This run uses the ASAP7 PDK with modified .lib files. The gates' delay, capacitance and power values were changed, so the results differ from those of the original ASAP7. The other PDK files (.lef, .gds, wire RC) are unchanged.

**src/rtl/shared_add_pkg.sv**
```systemverilog
// shared_add_pkg: state encoding, nibble width and nibble-count helper for the shared adder scheduler
package shared_add_pkg;
  typedef enum logic [1:0] {IDLE, ADD, DONE} state_t;
  localparam int NIBBLE_W = 4;
  function automatic int nib_count(input int width);
    return width / NIBBLE_W;
  endfunction
endpackage

```
**src/rtl/shared_adder_sched_nibble_adder.sv**
```systemverilog
// nibble_adder: combinational 4-bit ripple adder with carry in/out
module nibble_adder
  import shared_add_pkg::*;
(
  input  logic [NIBBLE_W-1:0] a,
  input  logic [NIBBLE_W-1:0] b,
  input  logic                cin,
  output logic [NIBBLE_W-1:0] sum,
  output logic                cout
);
  assign {cout, sum} = a + b + cin;
endmodule

```
**src/rtl/shared_adder_sched.sv**
```systemverilog
// shared_adder_sched: round-robin two-requester scheduler around one time-shared nibble adder
module shared_adder_sched
  import shared_add_pkg::*;
#(
  parameter int WIDTH = 16
) (
  input  logic             clk,
  input  logic             rst_n,
  input  logic             req0_valid,
  output logic             req0_ready,
  input  logic [WIDTH-1:0] req0_a,
  input  logic [WIDTH-1:0] req0_b,
  input  logic             req0_cin,
  input  logic             req1_valid,
  output logic             req1_ready,
  input  logic [WIDTH-1:0] req1_a,
  input  logic [WIDTH-1:0] req1_b,
  input  logic             req1_cin,
  output logic             rsp_valid,
  input  logic             rsp_ready,
  output logic             rsp_id,
  output logic [WIDTH-1:0] rsp_sum,
  output logic             rsp_cout,
  output logic             busy
);
  localparam int NIB = nib_count(WIDTH);
  localparam int CW = NIB > 1 ? $clog2(NIB) : 1;
  if (WIDTH % NIBBLE_W != 0 || WIDTH < NIBBLE_W) begin : g_bad_width
    $error("shared_adder_sched: WIDTH must be a positive multiple of 4");
  end
  state_t state, state_nx;
  logic ptr, id, carry, grant0, grant1, last, nib_cout;
  logic [CW-1:0] cnt;
  logic [WIDTH-1:0] op_a, op_b, sum;
  logic [NIBBLE_W-1:0] nib_sum;
  assign grant1 = req1_valid && (!req0_valid || ptr);
  assign grant0 = req0_valid && !grant1;
  assign req0_ready = rst_n && state == IDLE && grant0;
  assign req1_ready = rst_n && state == IDLE && grant1;
  assign last = cnt == CW'(NIB - 1);
  nibble_adder u_nib (
    .a   (op_a[int'(cnt)*NIBBLE_W +: NIBBLE_W]),
    .b   (op_b[int'(cnt)*NIBBLE_W +: NIBBLE_W]),
    .cin (carry),
    .sum (nib_sum),
    .cout(nib_cout)
  );
  always_ff @(posedge clk or negedge rst_n)
    if (!rst_n) state <= IDLE;
    else state <= state_nx;
  always_comb begin
    state_nx = state;
    state_nx = state == IDLE ? ((grant0 || grant1) ? ADD : IDLE) :
               state == ADD  ? (last ? DONE : ADD) :
               (rsp_ready ? IDLE : DONE);
  end
  always_ff @(posedge clk or negedge rst_n)
    if (!rst_n) begin
      ptr   <= 1'b0;
      id    <= 1'b0;
      carry <= 1'b0;
      cnt   <= '0;
      op_a  <= '0;
      op_b  <= '0;
      sum   <= '0;
    end else if (state == IDLE && (grant0 || grant1)) begin
      op_a  <= grant1 ? req1_a : req0_a;
      op_b  <= grant1 ? req1_b : req0_b;
      carry <= grant1 ? req1_cin : req0_cin;
      id    <= grant1;
      cnt   <= '0;
      sum   <= '0;
    end else if (state == ADD) begin
      sum[int'(cnt)*NIBBLE_W +: NIBBLE_W] <= nib_sum;
      carry <= nib_cout;
      cnt   <= cnt + 1'b1;
    end else if (state == DONE && rsp_ready) begin
      ptr <= !id;
    end
  assign rsp_valid = state == DONE;
  assign busy      = state != IDLE;
  assign rsp_sum   = sum;
  assign rsp_cout  = carry;
  assign rsp_id    = id;
endmodule
```
**config.mk**
```make
export PLATFORM = asap7
export DESIGN_NAME = shared_adder_sched
export DESIGN_NICKNAME = d
export VERILOG_FILES = /design/src/rtl/shared_add_pkg.sv /design/src/rtl/shared_adder_sched_nibble_adder.sv /design/src/rtl/shared_adder_sched.sv
export SDC_FILE = /design/constraint.sdc
export NUM_CORES = 1
export LEC_CHECK = 0
export BC_NLDM_LIB_FILES = /design/modified/asap7sc7p5t_AO_RVT_FF_nldm_211120.lib /design/modified/asap7sc7p5t_INVBUF_RVT_FF_nldm_220122.lib /design/modified/asap7sc7p5t_OA_RVT_FF_nldm_211120.lib /design/modified/asap7sc7p5t_SIMPLE_RVT_FF_nldm_211120.lib /design/modified/asap7sc7p5t_SEQ_RVT_FF_nldm_220123.lib
export BUFFER_PORTS_ARGS = -buffer_cell BUFx2_ASAP7_75t_R
export CAP_MARGIN = 20
export CORE_AREA = 1 1 11 11.2
export CORNER = BC
export DETAILED_ROUTE_END_ITERATION = 7
export DIE_AREA = 0 0 12 12.2
export GPL_ROUTABILITY_DRIVEN = 0
export PLACE_DENSITY = 0.75
export SYNTH_ARGS = -nofsm -noshare
export SYNTH_HDL_FRONTEND = slang
export SYNTH_SLANG_ARGS = --single-unit
```
**constraint.sdc**
```tcl
# times in ps, capacitances in fF
create_clock -name clk -period 420 [get_ports clk]
set_input_delay 21 -clock clk [delete_from_list [all_inputs] [get_ports clk]]
set_output_delay 21 -clock clk [all_outputs]
set_load 1 [all_outputs]
```
**asap7_excerpts/config.mk**
```make
# Some lines of asap7/config.mk
# A value set with ?= is a default, which the design's own settings replace.
export DONT_USE_CELLS          = *x1p*_ASAP7* *xp*_ASAP7*
export DONT_USE_CELLS          += SDF* ICG*
export MIN_ROUTING_LAYER       ?= M2
export MIN_CLK_ROUTING_LAYER   ?= M4
export MAX_ROUTING_LAYER       ?= M7
```
**asap7_excerpts/tech.lef**
```lef
# Some lines of asap7/lef/asap7_tech_1x_201209.lef
LAYER M2
  TYPE ROUTING ;
  DIRECTION HORIZONTAL ;
  WIDTH 0.018 ;
  PITCH 0.045 0.036 ;
END M2
LAYER M3
  TYPE ROUTING ;
  DIRECTION VERTICAL ;
  PITCH 0.036 ;
  WIDTH 0.018 ;
END M3
LAYER M4
  TYPE ROUTING ;
  DIRECTION HORIZONTAL ;
  PITCH 0.048 ;
  WIDTH 0.024 ;
END M4
LAYER M5
  TYPE ROUTING ;
  DIRECTION VERTICAL ;
  PITCH 0.048 ;
  WIDTH 0.024 ;
END M5
LAYER M6
  TYPE ROUTING ;
  DIRECTION HORIZONTAL ;
  PITCH 0.064 ;
  WIDTH 0.032 ;
END M6
LAYER M7
  TYPE ROUTING ;
  DIRECTION VERTICAL ;
  PITCH 0.064 ;
  WIDTH 0.032 ;
  TYPE ROUTING ;
  DIRECTION VERTICAL ;
END M7
# Some lines of asap7/lef/asap7sc7p5t_28_R_1x_220121a.lef
SITE asap7sc7p5t
  CLASS CORE ;
  SIZE 0.054 BY 0.270 ;
END asap7sc7p5t
```
**asap7_excerpts/setRC.tcl**
```tcl
# Some lines of asap7/setRC.tcl
# kohm/um and fF/um, for estimates until the routed wires are extracted.
set_layer_rc -layer M2 -resistance 4.62311E-02 -capacitance 1.84542E-01
set_layer_rc -layer M3 -resistance 3.63251E-02 -capacitance 1.53955E-01
set_layer_rc -layer M4 -resistance 2.03083E-02 -capacitance 1.89434E-01
set_layer_rc -layer M5 -resistance 1.93005E-02 -capacitance 1.71593E-01
set_layer_rc -layer M6 -resistance 1.18619E-02 -capacitance 1.76146E-01
set_layer_rc -layer M7 -resistance 1.25311E-02 -capacitance 1.47030E-01
set_wire_rc -signal -resistance 3.23151E-02 -capacitance 1.73323E-01
set_wire_rc -clock -resistance 5.13971E-02 -capacitance 1.44549E-01
```
**asap7_excerpts/modified/cells.lib**
```liberty
/* Modified .lib (not the original ASAP7 values) */
/* Excerpt of the modified library that the flow read. It holds, for a selection of cell families,
   the type with the most instances after synthesis (run 1). It also covers part of the worst setup
   path after synthesis (run 1). Delay tables are given for some arcs of that path, cut to the rows
   and columns near its slews and loads. Where several tables fit an arc's edges, the slowest sets
   its delay; tables that set no delay on this path are left out. Further tables are examples, with
   their first few index points only. All files have the units and conditions of the first.
   Everything else is left out. */
/* /design/modified/asap7sc7p5t_AO_RVT_FF_nldm_211120.lib (modified) */
library (asap7sc7p5t_AO_RVT_FF_nldm_211120) {
  delay_model : table_lookup;
  capacitive_load_unit (1,ff);
  leakage_power_unit : "1pW";
  time_unit : "1ps";
  voltage_unit : "1V";
  input_threshold_pct_fall : 50;
  input_threshold_pct_rise : 50;
  nom_voltage : 0.77;
  output_threshold_pct_fall : 50;
  output_threshold_pct_rise : 50;
  slew_lower_threshold_pct_fall : 10;
  slew_lower_threshold_pct_rise : 10;
  slew_upper_threshold_pct_fall : 90;
  slew_upper_threshold_pct_rise : 90;
  lu_table_template (delay_template_7x7_x1) {
    variable_1 : input_net_transition;
    variable_2 : total_output_net_capacitance;
  }
  cell (AO21x1_ASAP7_75t_R) {
    area : 0.08748;
    pin (Y) {
      direction : output;
      function : "(A1 * A2) + (B)";
      timing () {
        related_pin : "B";
        timing_sense : positive_unate;
        timing_type : combinational;
        when : "(!A1 * A2)";
        cell_fall (delay_template_7x7_x1) {
          index_1 ("5, 10");
          index_2 ("0.72, 1.44, 2.88");
          values ( \
            "17.0839, 19.5725, 23.8959", \
            "18.3548, 20.8454, 25.1559" \
          );
        }
      }
    }
    pin (A1) {
      direction : input;
      capacitance : 0.558007;
    }
    pin (A2) {
      direction : input;
      capacitance : 0.570756;
    }
    pin (B) {
      direction : input;
      capacitance : 0.571017;
    }
  }
  cell (AOI21x1_ASAP7_75t_R) {
    area : 0.11664;
    leakage_power () {
      value : 100.183;
    }
    pin (Y) {
      direction : output;
      function : "(!A1 * !B) + (!A2 * !B)";
    }
    pin (A1) {
      direction : input;
      capacitance : 1.11581;
    }
    pin (A2) {
      direction : input;
      capacitance : 0.980793;
    }
    pin (B) {
      direction : input;
      capacitance : 1.11746;
    }
  }
}
/* /design/modified/asap7sc7p5t_INVBUF_RVT_FF_nldm_220122.lib (modified) */
library (asap7sc7p5t_INVBUF_RVT_FF_nldm_211120) {
  lu_table_template (delay_template_7x7_x1) {
    variable_1 : input_net_transition;
    variable_2 : total_output_net_capacitance;
  }
  cell (BUFx2_ASAP7_75t_R) {
    area : 0.0729;
    leakage_power () {
      value : 140.905;
    }
    pin (Y) {
      direction : output;
      function : "A";
    }
    pin (A) {
      direction : input;
      capacitance : 0.530879;
    }
  }
  cell (BUFx6f_ASAP7_75t_R) {
    area : 0.1458;
    pin (Y) {
      direction : output;
      function : "A";
      timing () {
        related_pin : "A";
        timing_sense : positive_unate;
        timing_type : combinational;
        cell_fall (delay_template_7x7_x1) {
          index_1 ("10, 20, 40, 80");
          index_2 ("2.88, 5.76, 11.52");
          values ( \
            "21.7851, 24.4241, 28.9244", \
            "26.7982, 29.4781, 33.8959", \
            "33.9932, 36.8217, 41.4444", \
            "44.0855, 47.1613, 52.1328" \
          );
        }
      }
    }
    pin (A) {
      direction : input;
      capacitance : 1.22651;
    }
  }
  cell (INVx1_ASAP7_75t_R) {
    area : 0.04374;
    leakage_power () {
      value : 48.272;
    }
    pin (Y) {
      direction : output;
      function : "!A";
      timing () {
        related_pin : "A";
        timing_sense : negative_unate;
        timing_type : combinational;
        cell_rise (delay_template_7x7_x1) {
          index_1 ("5, 10");
          index_2 ("0.72, 1.44, 2.88");
          values ( \
            "6.38359, 8.81087, 13.5639", \
            "8.20021, 10.8778, 15.6094" \
          );
        }
      }
    }
    pin (A) {
      direction : input;
      capacitance : 0.827296;
    }
  }
}
/* /design/modified/asap7sc7p5t_OA_RVT_FF_nldm_211120.lib (modified) */
library (asap7sc7p5t_OA_RVT_FF_nldm_211120) {
  lu_table_template (delay_template_7x7_x1) {
    variable_1 : input_net_transition;
    variable_2 : total_output_net_capacitance;
  }
  power_lut_template (power_template_7x7_x1) {
    variable_1 : input_transition_time;
    variable_2 : total_output_net_capacitance;
  }
  cell (OA211x2_ASAP7_75t_R) {
    area : 0.11664;
    leakage_power () {
      value : 180.187;
    }
    pin (Y) {
      direction : output;
      function : "(A1 * B * C) + (A2 * B * C)";
      internal_power () {
        related_pin : "C";
        when : "(!A1 * A2 * B)";
        rise_power (power_template_7x7_x1) {
          index_1 ("5, 10");
          index_2 ("1.44, 2.88");
          values ( \
            "0.191078, 0.196073", \
            "0.189306, 0.194132" \
          );
        }
      }
    }
    pin (A1) {
      direction : input;
      capacitance : 0.616929;
    }
    pin (A2) {
      direction : input;
      capacitance : 0.650278;
    }
    pin (B) {
      direction : input;
      capacitance : 0.498199;
    }
    pin (C) {
      direction : input;
      capacitance : 0.509878;
    }
  }
  cell (OA21x2_ASAP7_75t_R) {
    area : 0.10206;
    pin (Y) {
      direction : output;
      function : "(A1 * B) + (A2 * B)";
      timing () {
        related_pin : "A2";
        timing_sense : positive_unate;
        timing_type : combinational;
        cell_fall (delay_template_7x7_x1) {
          index_1 ("5, 10, 20");
          index_2 ("1.44, 2.88");
          values ( \
            "15.0328, 17.2445", \
            "16.2762, 18.4425", \
            "18.9461, 21.1229" \
          );
        }
      }
    }
    pin (A1) {
      direction : input;
      capacitance : 0.704927;
    }
    pin (A2) {
      direction : input;
      capacitance : 0.739279;
    }
    pin (B) {
      direction : input;
      capacitance : 0.725406;
    }
  }
}
/* /design/modified/asap7sc7p5t_SIMPLE_RVT_FF_nldm_211120.lib (modified) */
library (asap7sc7p5t_SIMPLE_RVT_FF_nldm_250407) {
  lu_table_template (delay_template_7x7) {
    variable_1 : input_net_transition;
    variable_2 : total_output_net_capacitance;
  }
  power_lut_template (power_template_7x7) {
    variable_1 : input_transition_time;
    variable_2 : total_output_net_capacitance;
  }
  cell (AND2x2_ASAP7_75t_R) {
    area : 0.08748;
    cell_leakage_power : 128.859;
    leakage_power () {
      value : 128.859;
    }
    pin (Y) {
      direction : output;
      function : "(A * B)";
    }
    pin (A) {
      direction : input;
      capacitance : 0.576838;
    }
    pin (B) {
      direction : input;
      capacitance : 0.588551;
    }
  }
  cell (AND4x2_ASAP7_75t_R) {
    area : 0.11664;
    pin (Y) {
      direction : output;
      function : "(A * B * C * D)";
      timing () {
        related_pin : "D";
        timing_sense : positive_unate;
        timing_type : combinational;
        cell_rise (delay_template_7x7) {
          index_1 ("10, 20");
          index_2 ("1.44, 2.88");
          values ( \
            "37.1433, 41.6599", \
            "38.5888, 43.1002" \
          );
        }
      }
    }
    pin (A) {
      direction : input;
      capacitance : 0.669985;
    }
    pin (B) {
      direction : input;
      capacitance : 0.625915;
    }
    pin (C) {
      direction : input;
      capacitance : 0.623594;
    }
    pin (D) {
      direction : input;
      capacitance : 0.64168;
    }
  }
  cell (FAx1_ASAP7_75t_R) {
    area : 0.20412;
    cell_leakage_power : 142.521;
    leakage_power () {
      value : 142.521;
    }
    pin (CON) {
      direction : output;
      function : "(!A * !B) + (!A * !CI) + (!B * !CI)";
      timing () {
        related_pin : "B";
        timing_sense : negative_unate;
        timing_type : combinational;
        when : "(!A * CI)";
        cell_rise (delay_template_7x7) {
          index_1 ("5, 10, 20");
          index_2 ("1.44, 2.88");
          values ( \
            "16.9364, 23.6675", \
            "18.1866, 24.9689", \
            "20.841, 27.6721" \
          );
        }
      }
    }
    pin (SN) {
      direction : output;
      function : "(A * B * !CI) + (A * !B * CI) + (!A * B * CI) + (!A * !B * !CI)";
    }
    pin (A) {
      direction : input;
      capacitance : 2.51323;
    }
    pin (B) {
      direction : input;
      capacitance : 2.75764;
    }
    pin (CI) {
      direction : input;
      capacitance : 2.03109;
    }
  }
  cell (NAND2x1_ASAP7_75t_R) {
    area : 0.08748;
    cell_leakage_power : 98.5808;
    leakage_power () {
      value : 98.5808;
    }
    pin (Y) {
      direction : output;
      function : "(!A) + (!B)";
      timing () {
        related_pin : "A";
        timing_sense : negative_unate;
        timing_type : combinational;
        cell_rise (delay_template_7x7) {
          index_1 ("5, 10");
          index_2 ("0.72, 1.44, 2.88");
          values ( \
            "9.53858, 12.0014, 16.7886", \
            "11.5546, 14.0321, 18.852" \
          );
        }
      }
      internal_power () {
        related_pin : "B";
        rise_power (power_template_7x7) {
          index_1 ("5, 10, 20");
          index_2 ("0.72, 1.44");
          values ( \
            "0.202014, 0.220866", \
            "0.184248, 0.200605", \
            "0.177968, 0.187753" \
          );
        }
      }
    }
    pin (A) {
      direction : input;
      capacitance : 1.48899;
    }
    pin (B) {
      direction : input;
      capacitance : 1.49116;
    }
  }
  cell (NOR2x1_ASAP7_75t_R) {
    area : 0.08748;
    cell_leakage_power : 88.5347;
    leakage_power () {
      value : 88.5347;
    }
    pin (Y) {
      direction : output;
      function : "(!A * !B)";
      timing () {
        related_pin : "A";
        timing_sense : negative_unate;
        timing_type : combinational;
        cell_rise (delay_template_7x7) {
          index_1 ("5, 10, 20");
          index_2 ("0.72, 1.44");
          values ( \
            "8.51189, 10.8817", \
            "10.0408, 12.4863", \
            "12.0106, 14.9263" \
          );
        }
      }
    }
    pin (A) {
      direction : input;
      capacitance : 1.45985;
    }
    pin (B) {
      direction : input;
      capacitance : 1.47961;
    }
  }
  cell (OR3x1_ASAP7_75t_R) {
    area : 0.08748;
    cell_leakage_power : 96.8329;
    leakage_power () {
      value : 96.8329;
    }
    pin (Y) {
      direction : output;
      function : "(A) + (B) + (C)";
    }
    pin (A) {
      direction : input;
      capacitance : 0.607936;
    }
    pin (B) {
      direction : input;
      capacitance : 0.570264;
    }
    pin (C) {
      direction : input;
      capacitance : 0.601029;
    }
  }
  cell (OR3x2_ASAP7_75t_R) {
    area : 0.10206;
    pin (Y) {
      direction : output;
      function : "(A) + (B) + (C)";
      timing () {
        related_pin : "B";
        timing_sense : positive_unate;
        timing_type : combinational;
        cell_rise (delay_template_7x7) {
          index_1 ("10, 20");
          index_2 ("2.88, 5.76");
          values ( \
            "22.7919, 28.6072", \
            "26.5723, 32.4046" \
          );
        }
      }
    }
    pin (A) {
      direction : input;
      capacitance : 0.608751;
    }
    pin (B) {
      direction : input;
      capacitance : 0.570215;
    }
    pin (C) {
      direction : input;
      capacitance : 0.598369;
    }
  }
  cell (TIEHIx1_ASAP7_75t_R) {
    area : 0.04374;
    cell_leakage_power : 1.43564;
    leakage_power () {
      value : 1.43564;
    }
    pin (H) {
      direction : output;
      function : "1";
    }
  }
  cell (XNOR2x2_ASAP7_75t_R) {
    area : 0.16038;
    cell_leakage_power : 302.555;
    leakage_power () {
      value : 302.555;
    }
    pin (Y) {
      direction : output;
      function : "(A * B) + (!A * !B)";
      timing () {
        related_pin : "A";
        timing_sense : non_unate;
        timing_type : combinational;
        cell_rise (delay_template_7x7) {
          index_1 ("5, 10, 20");
          index_2 ("1.44, 2.88, 5.76");
          values ( \
            "18.4544, 20.4724, 24.0954", \
            "19.4827, 21.5055, 25.1249", \
            "21.2825, 23.3027, 26.9314" \
          );
        }
      }
    }
    pin (A) {
      direction : input;
      capacitance : 1.32033;
    }
    pin (B) {
      direction : input;
      capacitance : 1.23749;
    }
  }
}
/* /design/modified/asap7sc7p5t_SEQ_RVT_FF_nldm_220123.lib (modified) */
library (asap7sc7p5t_SEQ_RVT_FF_nldm_220123) {
  lu_table_template (delay_template_7x7) {
    variable_1 : input_net_transition;
    variable_2 : total_output_net_capacitance;
  }
  power_lut_template (passive_power_template_7x1) {
    variable_1 : input_transition_time;
  }
  cell (DFFASRHQNx1_ASAP7_75t_R) {
    area : 0.37908;
    leakage_power () {
      value : 249.779;
    }
    pin (QN) {
      direction : output;
      function : "IQN";
      timing () {
        related_pin : "CLK";
        timing_sense : non_unate;
        timing_type : rising_edge;
        cell_fall (delay_template_7x7) {
          index_1 ("5, 10");
          index_2 ("0.72, 1.44");
          values ( \
            "55.1488, 61.0655", \
            "57.4624, 63.3866" \
          );
        }
      }
    }
    pin (CLK) {
      direction : input;
      capacitance : 0.558499;
      internal_power () {
        when : "(!D * !RESETN * !SETN * !QN)";
        rise_power (passive_power_template_7x1) {
          index_1 ("5, 10");
          values ( \
            "0.35457, 0.34944" \
          );
        }
      }
    }
    pin (D) {
      direction : input;
      capacitance : 0.692006;
    }
    pin (RESETN) {
      direction : input;
      capacitance : 0.891229;
    }
    pin (SETN) {
      direction : input;
      capacitance : 1.29255;
    }
    ff (IQN,IQNN) {
      clear : "!SETN";
      clocked_on : "CLK";
      next_state : "!D";
      preset : "!RESETN";
    }
  }
}
```
The following results are with the modified .lib, not the original.
Word level (Yosys, flattened, before mapping)
Index checks and enable logic that the tools add are counted.
{"block": "word_totals", "out_inout_bits": 22, "regBits": 55, "word_cells": 52, "input_bits": 71}
{"block": "op_classes", "reduce_logical": 16, "n_shift": 4, "muxes": 15, "add_sub_neg": 4, "n_bitwise": 2, "eq_ne": 3}
{"operator": "$mux W16", "n": 4}
{"operator": "$neg A4 Y33", "n": 1}
{"operator": "$shift A4 B33 Y16 const A", "n": 1}
{"operator": "$shiftx A4 B33 Y16", "n": 1}
{"operator": "$shiftx A16 B5 Y4", "n": 2}
{"operator": "$bwmux W16", "n": 1}
{"operator": "$mux W2", "n": 6}
{"operator": "$logic_and A1 B1 Y1", "n": 7}
{"operator": "$add A4 B4 Y5", "n": 1}
{"operator": "$add A5 B1 Y5", "n": 1}
{"operator": "$eq A2 B2 Y1 const B", "n": 2}
{"operator": "$mux W1", "n": 4}
{"operator": "$reduce_bool A2 Y1", "n": 2}
{"operator": "$logic_not A1 Y1", "n": 3}
{"operator": "$reduce_and A3 Y1", "n": 1}
{"operator": "$add A2 B1 Y2 const B", "n": 1}
{"operator": "$eq A2 B1 Y1 const B", "n": 1}
{"operator": "$logic_not A2 Y1", "n": 1}
{"operator": "$logic_or A1 B1 Y1", "n": 2}
{"operator": "$not A1 Y1", "n": 2}

Depth between registers and ports, before layout
Gate-level depths: netlist (run 1).
{"block": "depth", "depth_word": 9, "ltp_mapped": 12, "mapped_depth_nobuf": 9}

By module
A second synthesis (run 1) with hierarchy kept.
{"block": "unflattened", "hier_cells": 336, "hier_area_um2": 50.738}
{"mod": "shared_adder_sched", "seq_area_each_um2": 20.849, "area_each_um2": 48.945, "instances": 1, "cells_each": 322}
{"mod": "nibble_adder", "seq_area_each_um2": 0.000, "area_each_um2": 1.793, "instances": 1, "cells_each": 14}

Least setup slack after synthesis (run 1)
Ideal clock, no wire load.
{"block": "synth_path", "path_type": "reg2reg", "startpoint": "reg cnt[0]", "endpoint": "reg sum[7] (netlist: rsp_sum[7])", "period_less_slack_ps": 361.4, "path_stages_with_launch": 12, "path_buffers": 3, "required_ps": 397.6, "setup_slack_ps": 58.6, "arrival_ps": 339.0, "cell_sequence": "DFFASRHQNx1 -> BUFx6f -> BUFx12f -> BUFx6f -> AND2x2 -> AO21x1 -> OA21x2 -> FAx1 -> OR3x1 -> AND4x2 -> OR3x2 -> AO31x2"}
{"block": "synth_between", "elab_chain_cells": 7, "elab_cells_between_ends": 10, "classes_between": "add/sub (3); shift (4); mux (3)"}
{"item": "start, declared", "line": "shared_adder_sched.sv:33", "source": "logic [CW-1:0] cnt;"}
{"item": "start signal, assigned", "line": "shared_adder_sched.sv:76", "source": "cnt <= cnt + 1'b1;"}
{"item": "$shiftx A16 B5 Y4, on equally long branches", "line": "shared_adder_sched.sv:42, shared_adder_sched.sv:43"}
{"item": "$add A4 B4 Y5", "line": "shared_adder_sched_nibble_adder.sv:11", "source": "assign {cout, sum} = a + b + cin;"}
{"item": "$add A5 B1 Y5", "line": "shared_adder_sched_nibble_adder.sv:11"}
{"item": "$shiftx A4 B33 Y16", "line": "shared_adder_sched.sv:74", "source": "sum[int'(cnt)*NIBBLE_W +: NIBBLE_W] <= nib_sum;"}
{"item": "$bwmux W16 *", "line": "shared_adder_sched.sv:74"}
{"item": "$mux W16 *", "line": "shared_adder_sched.sv:73", "source": "end else if (state == ADD) begin"}
{"item": "$mux W16 *", "line": "shared_adder_sched.sv:66", "source": "end else if (state == IDLE && (grant0 || grant1)) begin"}
{"item": "end signal, assigned by index", "line": "shared_adder_sched.sv:74"}
{"item": "end, declared", "line": "shared_adder_sched.sv:34", "source": "logic [WIDTH-1:0] op_a, op_b, sum;"}
Mark *: on every way between the ends. The rest lies on a longest branch, timed or not. The select of a mux whose other input is x is not followed.
A chain may end at the register's enable or synchronous reset.

Worst setup path after layout (run 1)
{"block": "layout_path", "startpoint": "reg cnt[0]", "endpoint": "reg sum[3] (netlist: rsp_sum[3])"}
Same word-level chain as after synthesis.

Cells and area after synthesis (run 1), for the excerpt's cell types
{"cell": "INVx1", "n": 66, "area_um2": 2.887}
{"cell": "DFFASRHQNx1", "n": 55, "area_um2": 20.849}
{"cell": "NAND2x1", "n": 34, "area_um2": 2.974}
{"cell": "OA211x2", "n": 33, "area_um2": 3.849}
{"cell": "AND2x2", "n": 32, "area_um2": 2.799}
{"cell": "AOI21x1", "n": 22, "area_um2": 2.566}
{"cell": "OR3x1", "n": 22, "area_um2": 1.925}
{"cell": "AO21x1", "n": 21, "area_um2": 1.837}
{"cell": "BUFx2", "n": 18, "area_um2": 1.312}
{"cell": "OA21x2", "n": 17, "area_um2": 1.735}
{"cell": "FAx1", "n": 2, "area_um2": 0.408}
{"cell": "XNOR2x2", "n": 2, "area_um2": 0.321}
{"cell": "BUFx6f", "n": 2, "area_um2": 0.292}
{"cell": "NOR2x1", "n": 2, "area_um2": 0.175}
{"cell": "AND4x2", "n": 1, "area_um2": 0.117}
{"cell": "OR3x2", "n": 1, "area_um2": 0.102}
{"cell": "TIEHIx1", "n": 1, "area_um2": 0.044}
{"cell": "types not in the excerpt (12)", "n": 40, "area_um2": 4.782}
{"cell": "all cells", "n": 371, "area_um2": 48.974}

Cell delays on the worst setup path before layout (run 1)
Ideal clock, no wire load.
{"block": "synth_launch", "path_type": "reg2reg", "launch_clock_arrival_ps": 0.0}
{"cell": "DFFASRHQNx1", "pins": "CLK to QN", "edges": "rise to fall", "in_slew_ps": 0.0, "fanout": 1, "output_load_fF": 1.22, "cell_delay_ps": 57.0}
{"cell": "BUFx6f", "pins": "A to Y", "edges": "fall to fall", "in_slew_ps": 26.6, "fanout": 6, "output_load_fF": 9.36, "cell_delay_ps": 34.7}
{"cell": "BUFx12f", "pins": "A to Y", "edges": "fall to fall", "in_slew_ps": 19.4, "fanout": 10, "output_load_fF": 10.32, "cell_delay_ps": 29.5}
{"cell": "BUFx6f", "pins": "A to Y", "edges": "fall to fall", "in_slew_ps": 14.8, "fanout": 10, "output_load_fF": 7.90, "cell_delay_ps": 28.5}
{"cell": "AND2x2", "pins": "B to Y", "edges": "fall to fall", "in_slew_ps": 16.7, "fanout": 1, "output_load_fF": 0.57, "cell_delay_ps": 22.6}
{"cell": "AO21x1", "pins": "B to Y", "edges": "fall to fall", "in_slew_ps": 8.2, "fanout": 1, "output_load_fF": 0.74, "cell_delay_ps": 18.0}
{"cell": "OA21x2", "pins": "A2 to Y", "edges": "fall to fall", "in_slew_ps": 9.3, "fanout": 1, "output_load_fF": 2.76, "cell_delay_ps": 18.1}
{"cell": "FAx1", "pins": "B to CON", "edges": "fall to rise", "in_slew_ps": 10.2, "fanout": 3, "output_load_fF": 2.04, "cell_delay_ps": 21.1}
{"cell": "OR3x1", "pins": "A to Y", "edges": "rise to rise", "in_slew_ps": 38.6, "fanout": 1, "output_load_fF": 0.64, "cell_delay_ps": 22.0}
{"cell": "AND4x2", "pins": "D to Y", "edges": "rise to rise", "in_slew_ps": 10.3, "fanout": 2, "output_load_fF": 1.97, "cell_delay_ps": 38.9}
{"cell": "OR3x2", "pins": "B to Y", "edges": "rise to rise", "in_slew_ps": 18.8, "fanout": 4, "output_load_fF": 4.15, "cell_delay_ps": 28.7}
{"cell": "AO31x2", "pins": "A2 to Y", "edges": "rise to rise", "in_slew_ps": 21.8, "fanout": 1, "output_load_fF": 0.69, "cell_delay_ps": 20.0}
{"block": "synth_capture", "arrival_ps": 339.0, "required_ps": 397.6, "setup_slack_ps": 58.6}

The following results are with the modified .lib, not the original.
==> results of run 1 <==
[worst reg2reg max path: stages (launching register included)]
cell and delay (ps):
DFFASRHQNx1_ASAP7_75t_R 97, BUFx6f_ASAP7_75t_R 57, AND2x2_ASAP7_75t_R 39, AO21x1_ASAP7_75t_R 18
OA21x2_ASAP7_75t_R 17, FAx1_ASAP7_75t_R 21, OR3x1_ASAP7_75t_R 23, AND4x2_ASAP7_75t_R 40
OR3x2_ASAP7_75t_R 30, AO31x2_ASAP7_75t_R 21
[worst max path at each step]
| stage | depth (start not counted) | start | to |
|---|---|---|---|
| floorplan | 11 | cnt[0]$_DFFE_PN0P_ | rsp_sum[7]$_DFFE_PN0P_ |
| global placement | 9 | cnt[0]$_DFFE_PN0P_ | rsp_sum[7]$_DFFE_PN0P_ |
| detailed placement | 9 | cnt[0]$_DFFE_PN0P_ | rsp_sum[3]$_DFFE_PN0P_ |
| CTS | 9 | cnt[0]$_DFFE_PN0P_ | rsp_sum[15]$_DFFE_PN0P_ |
| global route | 9 | cnt[0]$_DFFE_PN0P_ | rsp_sum[3]$_DFFE_PN0P_ |
| finish | 9 | cnt[0]$_DFFE_PN0P_ | rsp_sum[3]$_DFFE_PN0P_ |
[layer usage]
metal | wire, µm | vias up | share of wire [%]
M2 | 342 | 2198 | 33
M7 | 0 | - | 0
M5 | 55 | 0 | 5.3
M3 | 526 | 281 | 51
M4 | 113 | 52 | 11
M6 | 0 | 0 | 0
M1 | - | 1651 | -
[repair_timing]
| item | 4_1_cts | 5_1_grt |
|---|---|---|
| endpoints found under the hold margin | 54 | 2 |
| setup buffers | 0 | 0 |
| hold buffers | 111 | 2 |
| setup endpoints to repair | 0 | 0 |
[synthesized netlist by cell type (3+ instances only)]
cell type,n,area share [%]
OR2x2_ASAP7_75t_R,3,0.54
AO31x2_ASAP7_75t_R,4,1.9
INVx1_ASAP7_75t_R,66,5.9
NAND2x1_ASAP7_75t_R,34,6.1
OA211x2_ASAP7_75t_R,33,7.9
DFFASRHQNx1_ASAP7_75t_R,55,43
BUFx2_ASAP7_75t_R,18,2.7
AO21x1_ASAP7_75t_R,21,3.8
AOI21x1_ASAP7_75t_R,22,5.2
OA21x2_ASAP7_75t_R,17,3.5
OR3x1_ASAP7_75t_R,22,3.9
AND2x2_ASAP7_75t_R,32,5.7
OAI21x1_ASAP7_75t_R,6,1.4
AND3x1_ASAP7_75t_R,17,3.0
[state kept, by name, indices dropped and copies added (netlist names)]
signal / count
cnt: 2
op_a: 16
op_b: 16
ptr: 1
rsp_cout: 1
rsp_id: 1
rsp_sum: 16
state: 2
[layout by cell type, fill, tap and decap left out, types with 2 or more instances in the layout]
| cell | n |
|---|---|
| BUFx6f_ASAP7_75t_R | 3 |
| BUFx2_ASAP7_75t_R | 210 |
| XNOR2x2_ASAP7_75t_R | 2 |
| AOI21x1_ASAP7_75t_R | 22 |
| AND3x1_ASAP7_75t_R | 17 |
| OR4x1_ASAP7_75t_R | 2 |
| OR2x4_ASAP7_75t_R | 2 |
| TIEHIx1_ASAP7_75t_R | 55 |
| OR2x2_ASAP7_75t_R | 3 |
| DFFASRHQNx1_ASAP7_75t_R | 55 |
| OA21x2_ASAP7_75t_R | 17 |
| OR3x1_ASAP7_75t_R | 22 |
| NOR2x1_ASAP7_75t_R | 2 |
| INVx1_ASAP7_75t_R | 66 |
| OAI21x1_ASAP7_75t_R | 6 |
| NAND2x1_ASAP7_75t_R | 34 |
| BUFx3_ASAP7_75t_R | 2 |
| FAx1_ASAP7_75t_R | 2 |
| OA211x2_ASAP7_75t_R | 33 |
| AO21x1_ASAP7_75t_R | 20 |
| AO31x2_ASAP7_75t_R | 4 |
| AND2x2_ASAP7_75t_R | 32 |
[logic make-up (layout without fill, tap and decap cells)]
logic type | count (synthesis) | count (layout) | share of synthesized area (%)
AO/OA/AOI/OAI | 104 | 104 | 24.0
other | 1 | 55 | 0.0893
flip-flops | 55 | 55 | 42.6
adder cells (fa/ha/maj) | 2 | 2 | 0.834
AND/OR/NAND/NOR | 117 | 117 | 21.2
XOR/XNOR | 3 | 3 | 0.982
buffers and inverters | 89 | 284 | 10.3
[cell type report]
cell class	instances	area, µm²
flip-flops and latches	55	20.8
well taps	74	2.16
repair buffers	210	15.7
fillers	500	31.5
tie cells	55	2.41
multi-input cells	226	23.1
clock inverters	2	0.131
inverters	66	2.89
clock buffers	6	0.510
[where the power goes]
group | switching [µW] | total [µW] | internal, µW
registers | 73.4 | 427 | 354
clock network | 67.1 | 94.9 | 27.8
logic | 443 | 900 | 457
total | 584 | 1420 | 838
[per-stage QoR]
stage               instances  instance area (µm²)  power [µW]
global placement          572                 58.5        1210
global route              694                 67.7        1480
CTS                       691                 67.3        1410
detailed placement        572                 58.5        1220
floorplan                 425                 51.3        1130
finish                    694                 67.7        1420
==> parameters.txt, run 1 <==
Parameter                              Value

Timing
  Count of pins over their slew limit ... 0
  Post-Route Setup TNS ... 0 ps
  Setup slack after layout ... 38.4 ps
  Transition time of the tightest slew-check pin ... 172 ps
  Setup repair after global routing missed its margin ... false
  Top achievable clock speed ... 2.62 GHz
  Final period util ... 90.9%
  Hold Vio Cnt, Final ... 0
  Worst hold margin ... 2.83 ps
  Number of setup violations in the final report ... 0
  Worst slew margin relative to its limit ... 46.3%
  Worst clock skew on the final layout ... 9.23 ps
  Clock period minus final worst setup slack ... 382 ps

Floorplan
  Die area ... 146 µm²
  Top-level I/O count ... 93
  FP Rows ... 37
  Die height ... 12.2 µm
  Die width ... 12 µm
  Core area ... 99.3 µm²
  Starting density of the core ... 49.3%

Detailed routing
  DRC ... 0
  Final routed wire length divided by cell count ... 1.50 µm
  Remaining antenna violation count ... 0
  Total length of routed wires ... 1040 µm
  Number of design-rule violations left by the first detailed-router iteration ... 76
  Via Count ... 4182
  Detailed-routing iteration count for the pre-antenna-repair pass ... 4
  Ratio of routed vias to standard cells ... 6.03

Power
  Maximum vdd ir drop ... 7410 µV
  Pwr per Cell Area ... 21000 mW/mm²
  Leak Pwr ... 0.0530 µW

Synthesis
  Synthesized instance count ... 371
  Ys async rst share ... 100%
  Mapped Area ... 49.0 µm²
  Count of warnings emitted by yosys ... 1
  Cell variety after synth ... 29
  Average cell area after synthesis ... 0.132 µm²
  Sequential area share after synthesis ... 42.6%
  Yosys reg bits ... 55
  Most frequently used flop master after synthesis ... DFFASRHQNx1_ASAP7_75t_R

GRT
  GR Layer Usage M3 ... 18.4%
  Pin count of the biggest net entering global routing ... 43
  Via count of the first global-routing pass ... 4046
  First-pass GRT wire length ... 1740 µm
  Total gr overflow ... 0
  Overall routing resource usage ... 8.86%
  Global routing M4 resource utilization ... 2.89%
  M2 track utilization from global routing ... 18.7%
  Layer carrying the most global-route usage ... M2

Layout
  Fraction of final layout cells with drive strength greater than 1 ... 51.0%
  Area Overhead vs Synth ... 38.3%
  Number of antenna diodes ... 0
  Fin nets ... 692
  Final core occ ... 68.2%

Critical path
  CP Buf/Inv Count ... 1
  Worst path required time ... 478 ps
  CP Max Fanout ... 28
  Category of the most critical setup path ... register to register
  Delay-heaviest family, CP ... simple AND/OR/NAND/NOR gates
  Worst reg2reg setup slack ... 38 ps
  Slowest stage cell, crit path ... DFFASRHQNx1_ASAP7_75t_R
  Maximum cell stage delay along the critical path ... 97 ps
  Element type at the critical path end ... register
  CP arrival ... 440 ps
  Sequence of cells on the critical path ... BUFx6f -> AND2x2 -> AO21x1 -> OA21x2 -> FAx1 -> OR3x1 -> AND4x2 -> OR3x2 -> AO31x2
  Startpoint type of the worst setup path ... register
  Worst reg2reg path depth ... 9
  FF-to-FF End ... rsp_sum[3]$_DFFE_PN0P_
  Worst R2R Start ... cnt[0]$_DFFE_PN0P_

Min path
  Kind of path behind the tightest hold check ... input port to register
  Hold Path Sink ... rsp_cout$_DFFE_PN0P_
  Worst hold path stage count ... 5
  Startpoint of the worst hold path ... req1_cin

Placement
  Input/output buffers ... 92
  Post-placement worst setup slack ... 57.2 ps
  HPWL Detailed ... 747 µm

Status
  Status ... finished, final reports clean

Clocking
  Reg clk slew, reported paths ... 64 ps
  CTS Root Buffer Type ... BUFx2_ASAP7_75t_R
  Clock insertion delay at the later pin of the skew report ... 76 ps
  CTS-repair resized insts ... 0
  TritonCTS clock tree ... built
  Clock tree buffer depth ... 2
  H-tree depth reported by CTS ... 2
  Number of clock sinks ... 55
  CTS Buf Count ... 5

Run
  Max-cap violations ... 0
Power figures use the tool's default switching activity.
==> run 2, diff against run 1 <==
Settings changed: PLACE_DENSITY 0.75 to 0.78.
Clock period 420 ps to 316 ps, I/O delays scaled along.
The following results are with the modified .lib, not the original.
==> run 2 against run 1 <==
The run now ends with setup timing unresolved; critical path depth unchanged; combinational power up 37%; non-clock buffer count up 28; design area up 3.6%; first-iteration DRC count up 53%; global-route usage up 1.0 points; worst setup slack worse by 60 ps; sequential power up 31%; die area unchanged; clock power up 33%; critical endpoint unchanged; largest cell class unchanged; largest power group unchanged.
==> parameters.txt, run 2 (synthesized netlist as in run 1, its figures left out) <==
Parameter                              Value

Floorplan
  FP Rows ... 37 (unchanged)
  Die height ... 12.2 µm (unchanged)
  Die area ... 146 µm² (unchanged)
  Die width ... 12 µm (unchanged)
  Top-level I/O count ... 93 (unchanged)
  Core area ... 99.3 µm² (unchanged)
  Starting density of the core ... 49.3% (unchanged)

Detailed routing
  Detailed-routing iteration count for the pre-antenna-repair pass ... 4 (unchanged)
  Remaining antenna violation count ... 0 (unchanged)
  Number of design-rule violations left by the first detailed-router iteration ... 116 (+53%)
  Total length of routed wires ... 1220 µm (+18%)
  DRC ... 0 (unchanged)
  Final routed wire length divided by cell count ... 1.69 µm (+13%)
  Via Count ... 4449 (+6.4%)
  Ratio of routed vias to standard cells ... 6.15 (+2.0%)

GRT
  First-pass GRT wire length ... 1890 µm (+8.7%)
  Pin count of the biggest net entering global routing ... 56 (+30%)
  Total gr overflow ... 0 (unchanged)
  Overall routing resource usage ... 9.88% (+1.0 points)
  Via count of the first global-routing pass ... 4101 (+1.4%)

Clocking
  Clock tree buffer depth ... 2 (unchanged)
  CTS Root Buffer Type ... BUFx2_ASAP7_75t_R
  CTS-repair resized insts ... 0 (unchanged)
  Number of clock sinks ... 55 (unchanged)
  Reg clk slew, reported paths ... 61 ps (-3 ps)
  Clock insertion delay at the later pin of the skew report ... 76 ps (about the same)
  CTS Buf Count ... 5 (unchanged)
  TritonCTS clock tree ... built
  H-tree depth reported by CTS ... 2 (unchanged)

Layout
  Count of fill cells added during filler insertion ... 489 (-2.2%)
  Number of antenna diodes ... 0 (unchanged)
  Most common library cell in the layout ignoring fill and taps ... BUFx2_ASAP7_75t_R
  Area of combinational cells with multiple inputs ... 23.3 µm² (+1.1%)
  Fin cells ... 724 (+4.3%)
  FF+latch area ... 20.8 µm² (unchanged)
  Fraction of final layout cells with drive strength greater than 1 ... 52.9% (+2.0 points)
  Commonest non-fill, non-tap cells in the layout ... BUFx2_ASAP7_75t_R, INVx1_ASAP7_75t_R, DFFASRHQNx1_ASAP7_75t_R, TIEHIx1_ASAP7_75t_R, NAND2x1_ASAP7_75t_R
  Fin nets ... 722 (+4.3%)
  Area Overhead vs Synth ... 43.2%

Timing
  Final period util ... 107% (+16 points)
  Worst slew margin relative to its limit ... 60.0% (+14 points)
  Top achievable clock speed ... 2.96 GHz (+13%)
  Clock period minus final worst setup slack ... 338 ps (-43.9 ps)
  Worst clock skew on the final layout ... 8.37 ps (-0.861 ps)
  Hold Vio Cnt, Final ... 0 (unchanged)
  Setup repair after global routing missed its margin ... true
  Count of pins over their slew limit ... 0 (unchanged)
  Number of setup violations in the final report ... 8 (+8)
  Worst hold margin ... 2.90 ps (+0.0693 ps)
  Transition time of the tightest slew-check pin ... 128 ps (-43.8 ps)
  Setup slack after layout ... -21.7 ps (-60.1 ps)

Power
  Leak Pwr ... 0.0553 µW (+4.5%)
  Pwr per Cell Area ... 27300 mW/mm² (+30%)
  Maximum vdd ir drop ... 10200 µV (+38%)

Critical path
  CP arrival ... 394 ps (-45 ps)
  Element type at the critical path end ... register
  Category of the most critical setup path ... register to register
  Worst path required time ... 373 ps (-105 ps)
  CP Max Fanout ... 10 (-64%)
  Maximum cell stage delay along the critical path ... 82 ps (-16 ps)
  Startpoint type of the worst setup path ... register
  Slowest stage cell, crit path ... DFFASRHQNx1_ASAP7_75t_R
  Worst reg2reg path depth ... 9 (unchanged)
  Sequence of cells on the critical path ... BUFx6f -> AND2x4 -> AO21x1 -> OA21x2 -> FAx1 -> OR3x1 -> AND4x2 -> OR3x2 -> AO31x2

Status
  Status ... finished, violations left
  Violations in the final reports ... setup timing

Min path
  Worst hold path stage count ... 6 (+1)
  Kind of path behind the tightest hold check ... input port to register

Placement
  HPWL Detailed ... 781 µm (+4.5%)
  Input/output buffers ... 92 (unchanged)
  Placed cells ... 581 (+1.6%)

Run
  Max-cap violations ... 0 (unchanged)
run 2: what timing repair did:
item | 4_1_cts | 5_1_grt
setup endpoints to repair | 8 | 24
hold buffers | 119 | 10
gates cloned | 0 | 2
endpoints found under the hold margin | 91 | 8
setup buffers | 2 | 2
pin swaps | 0 | 2
run 2: area by class of cell:
cell class	instances	share of cell area [%]
multi-input cells	228	33.2
well taps	74	3.08
flip-flops and latches	55	29.7
clock buffers	6	0.727
inverters	66	4.12
tie cells	55	3.43
repair buffers	238	25.5
clock inverters	2	0.187
run 2: worst max-delay path: cells and delay by family, from the launching register on:
| kind | cells | cell delay (ps) |
|---|---|---|
| AO/OA/AOI/OAI | 3 | 59 |
| AND/OR/NAND/NOR | 4 | 117 |
| adder cells (fa/ha/maj) | 1 | 22 |
| buffers and inverters | 1 | 37 |
| flip-flops | 1 | 82 |
run 2: through the flow:
step | TNS (ps) | worst slack [ps] | area, µm² | util (%) | total power (µW)
2_1_floorplan | -272 | -40.4 | 51.5 | - | 1510
3_3_place_gp | -2.52 | -1.48 | 59.5 | 60.0 | 1640
3_5_place_dp | -29.9 | -8.51 | 59.5 | 60.0 | 1660
4_1_cts | -94.7 | -19.3 | 69.0 | 69.6 | 1870
5_1_grt | -160 | -27.2 | 70.1 | 70.7 | 1980
6_report | -96.3 | -21.7 | 70.1 | 70.7 | 1920
run 2: where the power goes:
part	switching (µW)	internal, µW	leakage [µW]
sequential	90.7	470	0.00842
clock	89.4	36.9	0.000684
combinational	614	616	0.0462
total	794	1120	0.0553
run 2: path summary, 6_finish.rpt:
kind                       slack (ps)                  from                      to
setup reg to reg                  -22    cnt[0]$_DFFE_PN0P_  rsp_sum[3]$_DFFE_PN0P_
setup / recovery                  -22    cnt[0]$_DFFE_PN0P_  rsp_sum[3]$_DFFE_PN0P_
hold reg to reg                    60  op_a[12]$_DFFE_PN0P_    op_a[12]$_DFFE_PN0P_
hold / removal                      3             req0_b[3]     op_b[3]$_DFFE_PN0P_
max in group asynchronous         262                 rst_n      state[1]$_DFF_PN0_
min in group asynchronous           8                 rst_n     op_a[4]$_DFFE_PN0P_
run 2: routing by layer:
metal / part of all wire [%] / GRT usage (%) / wire [µm]
M2: 31 / 19.1 / 377
M3: 54 / 22.7 / 653
M4: 11 / 2.67 / 134
M5: 4.5 / 3.40 / 55
M6: 0 / 0 / 0
M7: 0 / 0 / 0
==> run 3, diff against run 2 <==
Settings changed: REMOVE_ABC_BUFFERS from default to 1.
The following results are with the modified .lib, not the original.
==> run 3 against run 2 <==
The run still ends with setup timing unresolved; clock power is 8% lower; highest routed layer unchanged; combinational power is 3% higher; worst setup slack better by 1.7 ps; hold slack worse by 0.76 ps; power is 1.6% higher; critical path depth stayed put; utilization is 0.073 points higher; routed wire length is 9.2% lower; non-clock buffer count is 2 higher; clock skew is 0.16 ps lower; design area is 0.10% higher; via count is 2.7% lower.
==> parameters.txt, run 3 (synthesized netlist as in run 1, its figures left out) <==
Parameter                              Value

Clocking
  Clock insertion delay at the later pin of the skew report ... 76 ps (about the same)
  CTS Buf Count ... 5 (unchanged)
  CTS Root Buffer Type ... BUFx2_ASAP7_75t_R
  H-tree depth reported by CTS ... 2 (unchanged)
  TritonCTS clock tree ... built
  Reg clk slew, reported paths ... 63 ps (+2 ps)
  Clock tree buffer depth ... 2 (unchanged)
  Number of clock sinks ... 55 (unchanged)

Power
  Maximum vdd ir drop ... 9680 µV (-5.4%)
  Final Power ... 1950 µW (+1.6%)
  Pwr per Cell Area ... 27700 mW/mm² (+1.5%)
  Leak Pwr ... 0.0560 µW (+1.2%)

Timing
  Setup slack after layout ... -20.0 ps (+1.74 ps)
  Worst clock skew on the final layout ... 8.21 ps (-0.158 ps)
  Top achievable clock speed ... 2.98 GHz (+0.52%)
  Clock period minus final worst setup slack ... 336 ps (-1.74 ps)
  Hold Vio Cnt, Final ... 0 (unchanged)
  Final period util ... 106% (-0.55 points)
  Setup repair after global routing missed its margin ... true
  Post-Route Setup TNS ... -100 ps (-3.94 ps)
  Transition time of the tightest slew-check pin ... 128 ps (+0.311 ps)
  Count of pins over their slew limit ... 0 (unchanged)
  Worst slew margin relative to its limit ... 59.9% (-0.097 points)
  Number of setup violations in the final report ... 8 (unchanged)

Detailed routing
  Ratio of routed vias to standard cells ... 5.98 (-2.7%)
  Detailed-routing iteration count for the pre-antenna-repair pass ... 3 (-1)
  DRC ... 0 (unchanged)
  Remaining antenna violation count ... 0 (unchanged)
  Final routed wire length divided by cell count ... 1.53 µm (-9.2%)
  Number of design-rule violations left by the first detailed-router iteration ... 63 (-46%)
  Total length of routed wires ... 1110 µm (-9.2%)
  Via Count ... 4328 (-2.7%)

Min path
  Hold Path Sink ... op_b[10]$_DFFE_PN0P_
  Worst hold path stage count ... 6 (unchanged)
  Startpoint of the worst hold path ... req0_b[10]
  Kind of path behind the tightest hold check ... input port to register

Critical path
  Element type at the critical path end ... register
  Startpoint type of the worst setup path ... register
  Worst reg2reg setup slack ... -20 ps (+2 ps)
  CP Max Fanout ... 5 (-5)
  Category of the most critical setup path ... register to register
  Worst R2R Start ... cnt[0]$_DFFE_PN0P_
  FF-to-FF End ... rsp_sum[3]$_DFFE_PN0P_
  Worst reg2reg path depth ... 9 (unchanged)
  CP arrival ... 392 ps (-2 ps)
  Worst path required time ... 372 ps (about the same)

Layout
  Fin nets ... 722 (unchanged)
  Final core occ ... 70.7% (+0.073 points)
  Most common library cell in the layout ignoring fill and taps ... BUFx2_ASAP7_75t_R
  FF+latch area ... 20.8 µm² (unchanged)
  Area of combinational cells with multiple inputs ... 23.1 µm² (-0.88%)
  Fraction of final layout cells with drive strength greater than 1 ... 53.2% (+0.31 points)
  Area Overhead vs Synth ... 43.4%
  Post-Layout Inst Area ... 70.2 µm² (+0.10%)
  Commonest non-fill, non-tap cells in the layout ... BUFx2_ASAP7_75t_R, INVx1_ASAP7_75t_R, DFFASRHQNx1_ASAP7_75t_R, TIEHIx1_ASAP7_75t_R, NAND2x1_ASAP7_75t_R
  Number of antenna diodes ... 0 (unchanged)
  Count of fill cells added during filler insertion ... 487 (-0.41%)

GRT
  Via count of the first global-routing pass ... 4141 (+0.98%)
  Pin count of the biggest net entering global routing ... 41 (-27%)
  Overall routing resource usage ... 9.29% (-0.59 points)
  First-pass GRT wire length ... 1830 µm (-3.4%)
  Total gr overflow ... 0 (unchanged)

Run
  Max-cap violations ... 0 (unchanged)

Floorplan
  Die height ... 12.2 µm (unchanged)
  Top-level I/O count ... 93 (unchanged)
  Die width ... 12 µm (unchanged)
  Core area ... 99.3 µm² (unchanged)
  Die area ... 146 µm² (unchanged)
  Starting density of the core ... 49.3% (unchanged)
  FP Rows ... 37 (unchanged)

Placement
  Input/output buffers ... 92 (unchanged)
  Post-placement worst setup slack ... -4.77 ps (+3.74 ps)
  Instance area at placement ... 59.9 µm² (+0.59%)
  HPWL Detailed ... 751 µm (-3.8%)

Status
  Violations in the final reports ... setup timing
  Status ... finished, violations left
run 3: cell types whose count changed in the layout (fill, tap and decap cells not counted):
cell                 change
BUFx2_ASAP7_75t_R        +2
INVx2_ASAP7_75t_R        +2
AO21x1_ASAP7_75t_R       -1
BUFx16f_ASAP7_75t_R      +1
BUFx3_ASAP7_75t_R        -1
BUFx6f_ASAP7_75t_R       -1
INVx3_ASAP7_75t_R        -1
OAI21x1_ASAP7_75t_R      -1
run 3: timing repair:
item                                   CTS  global route
setup buffers                            1             1
endpoints found under the hold margin   57            10
setup endpoints to repair                8            18
gates cloned                             1             0
pin swaps                                6             2
gates resized for setup                  1             0
hold buffers                           120            10
run 3: routing by layer:
layer	wire length [µm]	global-route usage (%)	vias to the layer above
M7	0	0	-
M6	0	0	0
M5	39	2.11	0
M4	113	3.56	46
M3	578	20.6	245
M2	376	18.9	2326
M1	-	-	1711
run 3: power by group:
part	switching, µW	internal [µW]	leakage (µW)
Combinational	618	656	0.0471
Clock	89.1	26.5	0.000497
Sequential	87.5	470	0.00842
Total	795	1150	0.0560
run 3: metrics by stage:
| stage | cells | hold WS, ps |
|---|---|---|
| 3_5_place_dp | 583 | 32.7 |
| 5_1_grt | 724 | 0.0643 |
| 6_report | 724 | 2.13 |
| 4_1_cts | 713 | 0.638 |
| 3_3_place_gp | 582 | 32.6 |
| 2_1_floorplan | 402 | -9.72 |
run 3: final cells by class:
cell class,instances,share of cell area [%]
clock buffers,5,0.519
clock inverters,3,0.249
inverters,66,4.11
multi-input cells,226,32.9
flip-flops and latches,55,29.7
well taps,74,3.07
tie cells,55,3.43
repair buffers,240,26.0
run 3: worst max-delay path: stages (launching register included):
cell and delay, ps:
DFFASRHQNx1_ASAP7_75t_R 86, BUFx6f_ASAP7_75t_R 36, AND2x4_ASAP7_75t_R 21, AO21x1_ASAP7_75t_R 18, OA21x2_ASAP7_75t_R 18, FAx1_ASAP7_75t_R 24, OR3x1_ASAP7_75t_R 25, AND4x2_ASAP7_75t_R 39
OR3x2_ASAP7_75t_R 29, AO31x2_ASAP7_75t_R 21
run 3: worst max path at each step:
| stage | end | slack [ps] | depth (start not counted) | start |
|---|---|---|---|---|
| 5_1_grt | rsp_sum[3]$_DFFE_PN0P_ | -27 | 9 | cnt[0]$_DFFE_PN0P_ |
| 4_1_cts | rsp_sum[7]$_DFFE_PN0P_ | -19 | 9 | cnt[0]$_DFFE_PN0P_ |
| 3_3_place_gp | rsp_sum[3]$_DFFE_PN0P_ | -0.4 | 9 | cnt[0]$_DFFE_PN0P_ |
| 3_5_place_dp | rsp_sum[7]$_DFFE_PN0P_ | -5 | 9 | cnt[0]$_DFFE_PN0P_ |
| 6_report | rsp_sum[3]$_DFFE_PN0P_ | -20 | 9 | cnt[0]$_DFFE_PN0P_ |
| 2_1_floorplan | rsp_sum[7]$_DFFE_PN0P_ | -145 | 8 | cnt[0]$_DFFE_PN0P_ |
